--- src/rtl/sap_pkg.sv ---
// Shared definitions for the SAP-style 8-bit computer: opcodes, T-state
// indices and the control word that the sequencer hands to the datapath.
package sap_pkg;

    localparam int NUM_T_STATES = 6;

    // Bit index of each T-state inside the one-hot ring
    localparam int T1 = 0;
    localparam int T2 = 1;
    localparam int T3 = 2;
    localparam int T4 = 3;
    localparam int T5 = 4;
    localparam int T6 = 5;

    localparam logic [3:0] OP_LDA = 4'h0;
    localparam logic [3:0] OP_ADD = 4'h1;
    localparam logic [3:0] OP_SUB = 4'h2;
    localparam logic [3:0] OP_JMP = 4'h3;
    localparam logic [3:0] OP_JZ  = 4'h4;
    localparam logic [3:0] OP_OUT = 4'hE;
    localparam logic [3:0] OP_HLT = 4'hF;

    typedef enum logic {
        ST_RUN  = 1'b0,
        ST_HALT = 1'b1
    } seq_state_t;

    typedef struct packed {
        logic pc_inc;
        logic pc_out;
        logic jump;
        logic mar_in;
        logic ram_out;
        logic ir_in;
        logic ir_out;
        logic a_in;
        logic a_out;
        logic b_in;
        logic sum_out;
        logic sub;
        logic out_in;
        logic halted;
    } ctrl_word_t;

endpackage

--- src/rtl/control_sequencer_if.sv ---
// Control bundle between the sequencer (master) and the datapath (slave):
// opcode and zero flag flow in, T-state and strobes flow out.
interface control_sequencer_if;

    logic [3:0]                         opcode;
    logic                               zero_flag;
    logic [sap_pkg::NUM_T_STATES-1:0]   t_state;
    logic                               pc_inc;
    logic                               pc_out;
    logic                               jump;
    logic                               mar_in;
    logic                               ram_out;
    logic                               ir_in;
    logic                               ir_out;
    logic                               a_in;
    logic                               a_out;
    logic                               b_in;
    logic                               sum_out;
    logic                               sub;
    logic                               out_in;
    logic                               halted;

    modport master (
        input  opcode, zero_flag,
        output t_state, pc_inc, pc_out, jump, mar_in, ram_out, ir_in, ir_out,
               a_in, a_out, b_in, sum_out, sub, out_in, halted
    );

    modport slave (
        output opcode, zero_flag,
        input  t_state, pc_inc, pc_out, jump, mar_in, ram_out, ir_in, ir_out,
               a_in, a_out, b_in, sum_out, sub, out_in, halted
    );

endinterface

--- src/rtl/ring_counter.sv ---
// One-hot T-state ring: reset loads T1, hold empties the ring so it reads
// all-zero and stays that way until the next reset.
module ring_counter #(
    parameter int WIDTH = 6
) (
    input  logic             clock,
    input  logic             reset,
    input  logic             hold,
    output logic [WIDTH-1:0] ring
);

    logic [WIDTH-1:0] r_ring;
    logic [WIDTH-1:0] w_shift;

    assign w_shift[0] = r_ring[WIDTH-1];

    genvar gi;
    generate
        for (gi = 1; gi < WIDTH; gi++) begin : g_shift
            assign w_shift[gi] = r_ring[gi-1];
        end
    endgenerate

    always_ff @(posedge clock) begin
        if (reset) begin
            r_ring <= {{(WIDTH-1){1'b0}}, 1'b1};
        end else if (hold) begin
            r_ring <= '0;
        end else begin
            r_ring <= w_shift;
        end
    end

    assign ring = r_ring;

endmodule

--- src/rtl/control_sequencer.sv ---
// SAP instruction sequencer: six-state T ring plus a RUN/HALT FSM, with the
// control word decoded combinationally from registered state and opcode.
module control_sequencer
    import sap_pkg::*;
#(
    parameter int T_STATES = 6
) (
    input  logic                 clock,
    input  logic                 reset,
    control_sequencer_if.master  bus
);

    seq_state_t          r_state;
    seq_state_t          w_state_next;
    logic [T_STATES-1:0] w_ring;
    logic                w_hold;
    ctrl_word_t          w_ctrl;

    // Emptying the ring on the HLT edge makes t_state read zero from then on
    assign w_hold = (w_state_next == ST_HALT);

    ring_counter #(
        .WIDTH (T_STATES)
    ) u_ring (
        .clock (clock),
        .reset (reset),
        .hold  (w_hold),
        .ring  (w_ring)
    );

    always_ff @(posedge clock) begin
        if (reset) begin
            r_state <= ST_RUN;
        end else begin
            r_state <= w_state_next;
        end
    end

    always_comb begin
        w_state_next = r_state;
        w_ctrl       = '0;
        if (!reset) begin
            case (r_state)
                ST_RUN: begin
                    if (w_ring[T1]) begin
                        w_ctrl.pc_out = 1'b1;
                        w_ctrl.mar_in = 1'b1;
                    end else if (w_ring[T2]) begin
                        w_ctrl.pc_inc = 1'b1;
                    end else if (w_ring[T3]) begin
                        w_ctrl.ram_out = 1'b1;
                        w_ctrl.ir_in   = 1'b1;
                    end else if (w_ring[T4]) begin
                        case (bus.opcode)
                            OP_LDA, OP_ADD, OP_SUB: begin
                                w_ctrl.ir_out = 1'b1;
                                w_ctrl.mar_in = 1'b1;
                            end
                            OP_JMP: begin
                                w_ctrl.ir_out = 1'b1;
                                w_ctrl.jump   = 1'b1;
                            end
                            OP_JZ: begin
                                w_ctrl.ir_out = 1'b1;
                                w_ctrl.jump   = bus.zero_flag;
                            end
                            OP_OUT: begin
                                w_ctrl.a_out  = 1'b1;
                                w_ctrl.out_in = 1'b1;
                            end
                            OP_HLT: begin
                                w_ctrl.halted = 1'b1;
                                w_state_next  = ST_HALT;
                            end
                            default: ;
                        endcase
                    end else if (w_ring[T5]) begin
                        case (bus.opcode)
                            OP_LDA: begin
                                w_ctrl.ram_out = 1'b1;
                                w_ctrl.a_in    = 1'b1;
                            end
                            OP_ADD, OP_SUB: begin
                                w_ctrl.ram_out = 1'b1;
                                w_ctrl.b_in    = 1'b1;
                            end
                            default: ;
                        endcase
                    end else if (w_ring[T6]) begin
                        case (bus.opcode)
                            OP_ADD: begin
                                w_ctrl.sum_out = 1'b1;
                                w_ctrl.a_in    = 1'b1;
                            end
                            OP_SUB: begin
                                w_ctrl.sum_out = 1'b1;
                                w_ctrl.a_in    = 1'b1;
                                w_ctrl.sub     = 1'b1;
                            end
                            default: ;
                        endcase
                    end
                end
                ST_HALT: begin
                    w_ctrl.halted = 1'b1;
                end
                default: ;
            endcase
        end
    end

    // Reset forces a quiet bus even if the ring still holds a stale state
    assign bus.t_state = reset ? '0 : w_ring;
    assign bus.pc_inc  = w_ctrl.pc_inc;
    assign bus.pc_out  = w_ctrl.pc_out;
    assign bus.jump    = w_ctrl.jump;
    assign bus.mar_in  = w_ctrl.mar_in;
    assign bus.ram_out = w_ctrl.ram_out;
    assign bus.ir_in   = w_ctrl.ir_in;
    assign bus.ir_out  = w_ctrl.ir_out;
    assign bus.a_in    = w_ctrl.a_in;
    assign bus.a_out   = w_ctrl.a_out;
    assign bus.b_in    = w_ctrl.b_in;
    assign bus.sum_out = w_ctrl.sum_out;
    assign bus.sub     = w_ctrl.sub;
    assign bus.out_in  = w_ctrl.out_in;
    assign bus.halted  = w_ctrl.halted;

endmodule

--- src/flat_wrapper.sv ---
// flat-port wrapper written by rule: the top's interface ports become plain ports
module control_sequencer_flat import sap_pkg::*;
#(
    parameter int T_STATES = 6
)
  (clock, reset, bus_opcode, bus_zero_flag, bus_t_state, bus_pc_inc, bus_pc_out, bus_jump, bus_mar_in, bus_ram_out, bus_ir_in, bus_ir_out, bus_a_in, bus_a_out, bus_b_in, bus_sum_out, bus_sub, bus_out_in, bus_halted);
  control_sequencer_if bus_i ();
  input  logic clock;
  input  logic reset;
  input wire logic [$bits(bus_i.opcode)-1:0] bus_opcode;
  input wire logic [$bits(bus_i.zero_flag)-1:0] bus_zero_flag;
  output wire logic [$bits(bus_i.t_state)-1:0] bus_t_state;
  output wire logic [$bits(bus_i.pc_inc)-1:0] bus_pc_inc;
  output wire logic [$bits(bus_i.pc_out)-1:0] bus_pc_out;
  output wire logic [$bits(bus_i.jump)-1:0] bus_jump;
  output wire logic [$bits(bus_i.mar_in)-1:0] bus_mar_in;
  output wire logic [$bits(bus_i.ram_out)-1:0] bus_ram_out;
  output wire logic [$bits(bus_i.ir_in)-1:0] bus_ir_in;
  output wire logic [$bits(bus_i.ir_out)-1:0] bus_ir_out;
  output wire logic [$bits(bus_i.a_in)-1:0] bus_a_in;
  output wire logic [$bits(bus_i.a_out)-1:0] bus_a_out;
  output wire logic [$bits(bus_i.b_in)-1:0] bus_b_in;
  output wire logic [$bits(bus_i.sum_out)-1:0] bus_sum_out;
  output wire logic [$bits(bus_i.sub)-1:0] bus_sub;
  output wire logic [$bits(bus_i.out_in)-1:0] bus_out_in;
  output wire logic [$bits(bus_i.halted)-1:0] bus_halted;
  assign bus_i.opcode = bus_opcode;
  assign bus_i.zero_flag = bus_zero_flag;
  assign bus_t_state = bus_i.t_state;
  assign bus_pc_inc = bus_i.pc_inc;
  assign bus_pc_out = bus_i.pc_out;
  assign bus_jump = bus_i.jump;
  assign bus_mar_in = bus_i.mar_in;
  assign bus_ram_out = bus_i.ram_out;
  assign bus_ir_in = bus_i.ir_in;
  assign bus_ir_out = bus_i.ir_out;
  assign bus_a_in = bus_i.a_in;
  assign bus_a_out = bus_i.a_out;
  assign bus_b_in = bus_i.b_in;
  assign bus_sum_out = bus_i.sum_out;
  assign bus_sub = bus_i.sub;
  assign bus_out_in = bus_i.out_in;
  assign bus_halted = bus_i.halted;
  control_sequencer #(.T_STATES(T_STATES)) u_core (.clock(clock), .reset(reset), .bus(bus_i));
endmodule
--- config.mk ---
export PLATFORM = asap7
export DESIGN_NAME = control_sequencer_flat
export DESIGN_NICKNAME = d
export VERILOG_FILES = /design/src/rtl/sap_pkg.sv /design/src/rtl/control_sequencer_if.sv /design/src/rtl/ring_counter.sv /design/src/rtl/control_sequencer.sv /design/src/flat_wrapper.sv
export SDC_FILE = /design/constraint.sdc
export NUM_CORES = 1
export LEC_CHECK = 0
export BUFFER_PORTS_ARGS = -buffer_cell BUFx3_ASAP7_75t_R
export CAP_MARGIN = 25
export CORE_MARGIN = 0.5
export CORE_UTILIZATION = 48
export CORNER = BC
export CTS_CLUSTER_DIAMETER = 40
export DETAILED_ROUTE_END_ITERATION = 6
export HOLD_SLACK_MARGIN = 8.0
export MAX_ROUTING_LAYER = M5
export PLACE_DENSITY = 0.79
export SYNTH_ARGS = -nofsm -noshare
export SYNTH_HDL_FRONTEND = slang
export SYNTH_HIERARCHICAL = 1
export SYNTH_MINIMUM_KEEP_SIZE = 0
export SYNTH_SLANG_ARGS = --single-unit
--- constraint.sdc ---
# times in ps, capacitances in fF
create_clock -name clock -period 180 [get_ports clock]
set_input_delay 27 -clock clock [delete_from_list [all_inputs] [get_ports clock]]
set_output_delay 27 -clock clock [all_outputs]
set_load 1 [all_outputs]
==> results of run 1 <==
-- synthesized netlist by cell type (all sizes together) --
library cell   n
OR2            2
BUF            3
AO21           1
INV           17
AND4           5
OA211          2
AND5           6
DFFHQN         7
OA21           4
AND3           6
AND2           7
NOR2          10
NAND2          1
OA31           1
XOR2           1
-- sequential cells by signal, indices dropped and copies added (netlist names) --
| signal | flops |
|---|---|
| u_core/u_ring/ring | 6 |
| u_core/r_state | 1 |
-- cells by family after synthesis --
kind of cell / Yosys count
AND/OR/NAND/NOR: 37
XOR/XNOR: 1
flip-flops: 7
AO/OA/AOI/OAI: 8
buffers and inverters: 20
-- final timing paths --
check | end | startpoint | slack, ps
setup / recovery | bus_sub | u_core/u_ring/ring[3]$_SDFF_PP0_ | -11
setup reg to reg | u_core/u_ring/ring[5]$_SDFF_PP0_ | u_core/u_ring/ring[1]$_SDFF_PP0_ | 10
hold reg to reg | u_core/u_ring/ring[3]$_SDFF_PP0_ | u_core/u_ring/ring[2]$_SDFF_PP0_ | 50
hold / removal | u_core/u_ring/ring[0]$_SDFF_PP1_ | reset | 15
-- worst max-delay path, stage by stage (launching register included) --
cell and delay, ps:
DFFHQNx1 41, INVx2 13, NOR2x1 10, AND5x2 31, AND5x1 27, BUFx3 13
-- power by group through the flow --
stage / logic [uW] / registers (uW) / clock network, uW
3_3_place_gp: 36.9 / 62.9 / 0
5_1_grt: 46.3 / 61.7 / 53.7
2_1_floorplan: 24.3 / 63.7 / 0
4_1_cts: 42.6 / 61.6 / 51.4
3_5_place_dp: 37.4 / 62.9 / 0
6_report: 44.6 / 61.7 / 50.9
-- what timing repair did --
item / CTS / global route
setup endpoints to repair: 9 / 10
gates resized for setup: 12 / 2
pin swaps: 10 / 4
setup buffers: 6 / 2
hold buffers: 0 / 0
-- area by class of cell --
class                      instances  area, um^2  share of cell area
tap                               30       0.875              0.0643
inverter                          17       0.860              0.0632
sequential                         7        2.04               0.150
multi-input combinational         46        5.98               0.439
clock buffer                       4       0.292              0.0214
timing repair buffer              40        3.56               0.262
-- through the flow --
step / utilization / setup slack (ps) / hold slack [ps]
4_1_cts: 0.794 / -11.0 / 14.6
6_report: 0.818 / -11.3 / 14.8
5_1_grt: 0.818 / -16.1 / 13.5
2_1_floorplan: - / 2.08 / 29.0
3_3_place_gp: 0.696 / 9.87 / 39.4
3_5_place_dp: 0.696 / 9.42 / 39.8
-- routing by layer --
layer / part of all wire / wire length (um) / up-vias / track usage
M1: - / - / 325 / -
M2: 0.34 / 61 / 405 / 0.164
M3: 0.50 / 88 / 44 / 0.172
M4: 0.090 / 16 / 22 / 0.0348
M5: 0.062 / 11 / 0 / 0.0493
M6: 0 / 0 / 0 / -
M7: 0 / 0 / - / -
==> flow_summary.json, run 1 <==
{
  "min_period_ps": 191,
  "yosysUniqueCellTypes": 20,
  "fin_nets": 122,
  "ys_seq_elements": 7,
  "syn_to_final_growth_pct": 62.5,
  "path_class": "register to output port",
  "grt_pass1_vias": 782,
  "gp_congestion": 0.524,
  "ys_seq_area_frac": 0.244,
  "core_area_um2": 16.6,
  "syn_area_um2": 8.37,
  "gr-total-overflow": 0,
  "yosysTopAreaCellShare": 0.244,
  "pin_count": 27,
  "netlist_instances": 73,
  "cts.sinks": 7,
  "comb_power_share": 0.284,
  "p_per_area_mw_per_mm2": 11600,
  "whs_path_depth": 2,
  "chipHeight_um": 5.18,
  "wl_um": 177,
  "fin_area_um2": 13.6,
  "switchingPower_uw": 45.8,
  "clock-root-buffer": "BUFx2",
  "grt.total_usage": 0.111,
  "pwr-share-clk": 0.324,
  "drv_slew": 0,
  "syn_area_per_cell_um2": 0.115,
  "hold_violations": 0,
  "fmax_ghz": 5.23,
  "reg2regPathDepth": 8,
  "sequentialPowerShare": 0.392,
  "required_ps": 153,
  "rows": 15,
  "finalNonFillerCells": 144,
  "period_share": 1.06,
  "fin_worst_skew_ps": 1.20,
  "rsz0062_at_grt": "yes",
  "synth_compound_area_frac": 0.113,
  "clk_pin_slew_ps": 11,
  "dr.pass1.iters": 2,
  "setup_viol": 9,
  "die_area_um2": 26.8,
  "yosys_warnings": 34,
  "cp-end-kind": "output port",
  "max_slew.worst_pin.slew_ps": 41.6,
  "switching_share": 0.291,
  "via_per_inst": 5.53,
  "worstPathArrival_ps": 164,
  "synth_fa_ha_area_frac": 0,
  "yosys.area.top_type": "DFFHQNx1",
  "nFillCells": 77,
  "outcome": "finished with violations",
  "final_cell_mix": "BUFx3, INVx1, AND2x2, NOR2x2, DFFHQNx1",
  "antenna_left": 0,
  "cap_violations": 0,
  "ir_drop_uv": 2040,
  "max-slew-margin-rel": 0.870,
  "cts_buffers": 3,
  "grt_first_pass_wirelength_um": 299,
  "hpwl_um": 133,
  "crit_fanout": 5,
  "cts_buffer_depth": 2,
  "finalPower_uw": 157,
  "dp.cells": 132,
  "drtIter0Drc": 9,
  "synth_area_leaders": "DFFHQNx1, NOR2x2, INVx1",
  "tns_ps": -46.5,
  "layout-drive-gt1-share": 0.711,
  "place_area_um2": 11.6,
  "leakage_uw": 0.00961,
  "wl_per_cell_um": 1.23,
  "grt_max_degree": 10,
  "cts_tree": "built",
  "hold_path.class": "primary input to register",
  "die_w_um": 5.18,
  "drc": 0,
  "insertion_delay_ps": 27,
  "violations": "setup timing",
  "setup_ws_ps": -11.3,
  "num_vias": 796,
  "p_int_uw": 111,
  "crit_path_start_kind": "register",
  "start_util": 0.504,
  "synth_xor_area_frac": 0.0192,
  "io_buffers": 26,
  "h-tree-depth": 1,
  "synth_comb_area_leader": "simple AND/OR/NAND/NOR gates",
  "diodes": 0,
  "yosys.area_share.simple": 0.477,
  "final_common_cell": "BUFx3",
  "synth_fp_nets": 80
}
Power figures use the tool's default switching activity.
==> run 2: changes to the inputs <==
==> constraint.sdc (replaced) <==
# times in ps, capacitances in fF
create_clock -name clock -period 180 [get_ports clock]
set_input_delay 45 -clock clock [delete_from_list [all_inputs] [get_ports clock]]
set_output_delay 45 -clock clock [all_outputs]
set_load 1 [all_outputs]
==> flow_summary.json, run 2 (synthesis results as in run 1) <==
{
  "p_per_area_mw_per_mm2": 11500,
  "clock-root-buffer": "BUFx2",
  "hold_path_end": "u_core/u_ring/ring[0]$_SDFF_PP1_",
  "drc": 0,
  "path_class": "register to output port",
  "die_w_um": 5.18,
  "wl_um": 224,
  "crit_path_start_kind": "register",
  "hold_path_startpoint": "reset",
  "finalNonFillerCells": 152,
  "reg2reg_from": "u_core/u_ring/ring[1]$_SDFF_PP0_",
  "ir_drop_uv": 4100,
  "drtIter0Drc": 2,
  "crit_family": "simple AND/OR/NAND/NOR gates",
  "grt_first_pass_wirelength_um": 372,
  "violations": "setup timing",
  "gp_congestion": 0.546,
  "worst-r2r-setup-slack_ps": 9,
  "via_per_inst": 5.61,
  "chipHeight_um": 5.18,
  "io_buffers": 26,
  "finalPower_uw": 167,
  "hpwl_um": 150,
  "layout-drive-gt1-share": 0.730,
  "dr.pass1.iters": 2,
  "clk_pin_slew_ps": 12,
  "cts_tree": "built",
  "hold_path.class": "primary input to register",
  "cts.sinks": 7,
  "die_area_um2": 26.8,
  "rsz0062_at_grt": "yes",
  "pin_count": 27,
  "setup_viol": 12,
  "cts_buffers": 3,
  "diodes": 0,
  "cp-end-kind": "output port",
  "fmax_ghz": 4.73,
  "largest_reg_flops": 6,
  "final_common_cell": "BUFx3",
  "hold_slack_ps": 44.8,
  "r2r_end": "u_core/u_ring/ring[3]$_SDFF_PP0_",
  "crit_buf_inv": 2,
  "h-tree-depth": 1,
  "reg2regPathDepth": 8,
  "crit_fanout": 4,
  "grt_pass1_vias": 853,
  "start_util": 0.504,
  "period_share": 1.17,
  "setup_ws_ps": -31.5,
  "cap_violations": 0,
  "core_area_um2": 16.6,
  "grt.total_usage": 0.141,
  "drv_slew": 0,
  "dp.cells": 142,
  "insertion_delay_ps": 28,
  "grt_max_degree": 8,
  "required_ps": 135,
  "antenna_left": 0,
  "syn_to_final_growth_pct": 73.0,
  "cts_buffer_depth": 2,
  "min_period_ps": 211,
  "hold_violations": 0,
  "outcome": "finished with violations",
  "whs_path_depth": 3,
  "leakage_uw": 0.0104,
  "wl_per_cell_um": 1.47,
  "path_cells": "INVx2 -> NOR2x1 -> AND5x2 -> AND5x1 -> BUFx3",
  "slowest_delay_ps": 42,
  "place_ws_ps": -13.9,
  "num_vias": 852,
  "worstPathArrival_ps": 166,
  "rows": 15,
  "final_cell_mix": "BUFx3, INVx1, NOR2x2, DFFHQNx1",
  "slowest_stage": "DFFHQNx1",
  "fin_nets": 130,
  "max-slew-margin-rel": 0.905,
  "fin_worst_skew_ps": 1.42,
  "fin_util": 0.871,
  "max_slew.worst_pin.slew_ps": 30.3,
  "gr-total-overflow": 0
}
==> run 2: where the power goes <==
| part | internal (uW) | total [uW] | switching, uW | leakage, uW |
|---|---|---|---|---|
| Sequential | 60.2 | 61.6 | 1.39 | 0.00113 |
| Clock | 29.3 | 53.2 | 23.8 | 0.000174 |
| Combinational | 26.7 | 51.9 | 25.1 | 0.00913 |
| Total | 116 | 167 | 50.4 | 0.0104 |
==> run 2: timing repair <==
action                                  CTS  global route
endpoints found under the setup margin   13            15
hold buffers                              0             0
resized for setup                         9             3
pin swaps                                11             2
setup buffers                             6             1
==> run 2: cell type report <==
| cell class | count | area, um^2 |
|---|---|---|
| inverters | 17 | 0.889 |
| clock buffers | 4 | 0.292 |
| well taps | 30 | 0.875 |
| fillers | 62 | 2.14 |
| multi-input cells | 46 | 6.04 |
| repair buffers | 48 | 4.34 |
| flip-flops and latches | 7 | 2.04 |
==> run 2: how the worst max path moves through the flow <==
stage	start	end	slack, ps	depth (start not counted)
after detailed placement	reset	bus_sub	-14	5
final	u_core/u_ring/ring[3]$_SDFF_PP0_	bus_sub	-31	5
after floorplan	u_core/u_ring/ring[2]$_SDFF_PP0_	bus_out_in	-3	5
after global placement	reset	bus_sub	-13	5
after global routing	u_core/u_ring/ring[3]$_SDFF_PP0_	bus_sub	-35	5
after CTS	u_core/u_ring/ring[3]$_SDFF_PP0_	bus_sub	-31	5
==> run 2: tightest hold or removal path, stage by stage <==
cell and delay [ps]:
BUFx3 12, BUFx4f 14, AO21x1 13
==> run 2: stage by stage <==
step / cell area (um^2) / setup TNS [ps]
2_1_floorplan: 8.81 / -4.56
3_3_place_gp: 12.9 / -56.9
3_5_place_dp: 12.9 / -68.3
4_1_cts: 14.5 / -279
5_1_grt: 14.5 / -340
6_report: 14.5 / -298
==> run 2: routing by layer <==
metal / up-vias / wire length (um) / track usage
M6: 0 / 0 / -
M1: 341 / - / -
M2: 445 / 74 / 0.203
M7: - / 0 / -
M5: 0 / 8 / 0.0443
M4: 15 / 21 / 0.0396
M3: 51 / 121 / 0.239
==> run 3: changes to the inputs <==
CORE_UTILIZATION = 50   (was 48)
CTS_BUF_LIST = BUFx4_ASAP7_75t_R BUFx8_ASAP7_75t_R   (was default)
PLACE_DENSITY = 0.82   (was 0.79)
==> flow_summary.json, run 3 (synthesis results as in run 1) <==
{
  "outcome": "finished with violations",
  "violations": "setup timing",
  "rsz0062_at_grt": "yes",
  "fin_worst_skew_ps": 0.868,
  "via_per_inst": 5.58,
  "max_slew.worst_pin.slew_ps": 33.3,
  "reg2reg_from": "u_core/u_ring/ring[1]$_SDFF_PP0_",
  "worstPathArrival_ps": 173,
  "cap_violations": 0,
  "max-slew-margin-rel": 0.896,
  "drc": 0,
  "ir_drop_uv": 5160,
  "insertion_delay_ps": 34,
  "layout-drive-gt1-share": 0.736,
  "fmax_ghz": 4.60,
  "whs_path_depth": 3,
  "min_period_ps": 218,
  "antenna_left": 0,
  "clock-root-buffer": "BUFx4",
  "die_area_um2": 25.9,
  "grt_max_degree": 7,
  "p_per_area_mw_per_mm2": 13000,
  "crit_path_start_kind": "register",
  "chipHeight_um": 5.09,
  "h-tree-depth": 1,
  "hold_path.class": "primary input to register",
  "cts_buffers": 3,
  "setup_viol": 13,
  "rows": 15,
  "finalPower_uw": 188,
  "num_vias": 842,
  "cts_tree": "built",
  "comb_power_share": 0.272,
  "r2r_end": "u_core/u_ring/ring[5]$_SDFF_PP0_",
  "final_common_cell": "BUFx3",
  "io_buffers": 26,
  "grt.total_usage": 0.159,
  "pin_count": 27,
  "worst-r2r-setup-slack_ps": 8,
  "grt_first_pass_wirelength_um": 353,
  "wl_m4_um": 21,
  "wl_per_cell_um": 1.46,
  "setup_ws_ps": -37.6,
  "diodes": 0,
  "wl_m3_um": 113,
  "syn_to_final_growth_pct": 73.5,
  "start_util": 0.510,
  "gr-total-overflow": 0,
  "cts_buffer_depth": 2,
  "crit_fanout": 4,
  "switchingPower_uw": 49.2,
  "nFillCells": 67,
  "cts.sinks": 7,
  "gp_congestion": 0.536,
  "pwr-share-clk": 0.400,
  "wl_um": 221,
  "cp-end-kind": "output port",
  "clk_pin_slew_ps": 10,
  "hpwl_um": 153,
  "fin_nets": 129,
  "dr.pass1.iters": 2,
  "core_area_um2": 16.4,
  "reg2regPathDepth": 8,
  "die_w_um": 5.09,
  "drv_slew": 0,
  "switching_share": 0.261,
  "drtIter0Drc": 7,
  "place_ws_ps": -14.3,
  "wl_m2_um": 78,
  "period_share": 1.21,
  "path_class": "register to output port",
  "leakage_uw": 0.0104,
  "fin_util": 0.885,
  "largest_reg_flops": 6,
  "required_ps": 135,
  "hold_path_startpoint": "reset",
  "hold_path_end": "u_core/u_ring/ring[0]$_SDFF_PP1_",
  "hold_violations": 0,
  "grt_pass1_vias": 803,
  "sequentialPowerShare": 0.328,
  "final_cell_mix": "BUFx3, INVx1, INVx2, NOR2x2, DFFHQNx1",
  "p_int_uw": 139
}
-- run 3: cell types whose count changed in the layout (fill, tap and decap cells not counted) --
cell,change
INVx4,-1
BUFx4,+4
BUFx2,-4
BUFx4f,-1
INVx1,-1
AND2x2,-1
INVx2,+2
AND2x4,+1
-- run 3: how the worst max path moves through the flow --
stage                                                 from          to  slack, ps  cells past startpoint
after detailed placement                             reset     bus_sub        -14                      5
after global placement                               reset     bus_sub        -13                      5
after CTS                 u_core/u_ring/ring[2]$_SDFF_PP0_     bus_sub        -37                      5
after global routing      u_core/u_ring/ring[1]$_SDFF_PP0_     bus_sub        -43                      5
after floorplan           u_core/u_ring/ring[2]$_SDFF_PP0_  bus_out_in         -3                      5
final                     u_core/u_ring/ring[2]$_SDFF_PP0_     bus_sub        -38                      5
-- run 3: per-stage QoR --
stage	setup TNS (ps)	hold WS, ps	cell area [um^2]	std cells
floorplan	-4.56	38.4	8.81	73
detailed placement	-56.8	43.1	12.9	143
CTS	-340	36.9	14.4	150
finish	-385	38.2	14.5	151
global placement	-45.5	41.2	12.9	143
global route	-447	38.2	14.5	151
-- run 3: worst max-delay path, stage by stage (launching register included) --
cell	delay, ps
DFFHQNx1	42
INVx2	11
NOR2x1	10
AND5x2	32
AND5x1	29
BUFx3	13
-- run 3: final cells by class --
type | count | area [um^2] | share of cell area
Tap cell | 30 | 0.875 | 0.0602
Multi-Input combinational cell | 46 | 6.09 | 0.420
Timing Repair Buffer | 47 | 4.23 | 0.291
Clock buffer | 4 | 0.408 | 0.0281
Sequential cell | 7 | 2.04 | 0.141
Inverter | 17 | 0.875 | 0.0602
-- run 3: repair_timing --
action	CTS	global route
endpoints found under the setup margin	13	15
setup buffers	3	3
gates resized for setup	11	1
gates cloned	0	0
hold buffers	0	0
pin swaps	13	4
-- run 3: power groups by stage --
stage,registers (uW),logic [uW],clock network [uW]
2_1_floorplan,64.0,25.2,0
3_3_place_gp,63.4,43.1,0
3_5_place_dp,63.5,43.9,0
4_1_cts,61.8,49.5,75.9
5_1_grt,61.9,52.9,78.0
6_report,61.8,51.3,75.3
-- run 3: routing by layer --
| layer | GRT usage | up-vias | part of all wire |
|---|---|---|---|
| M5 | 0.0418 | 0 | 0.036 |
| M7 | - | - | 0 |
| M1 | - | 339 | - |
| M4 | 0.0404 | 12 | 0.095 |
| M3 | 0.264 | 64 | 0.51 |
| M2 | 0.245 | 427 | 0.35 |
| M6 | - | 0 | 0 |
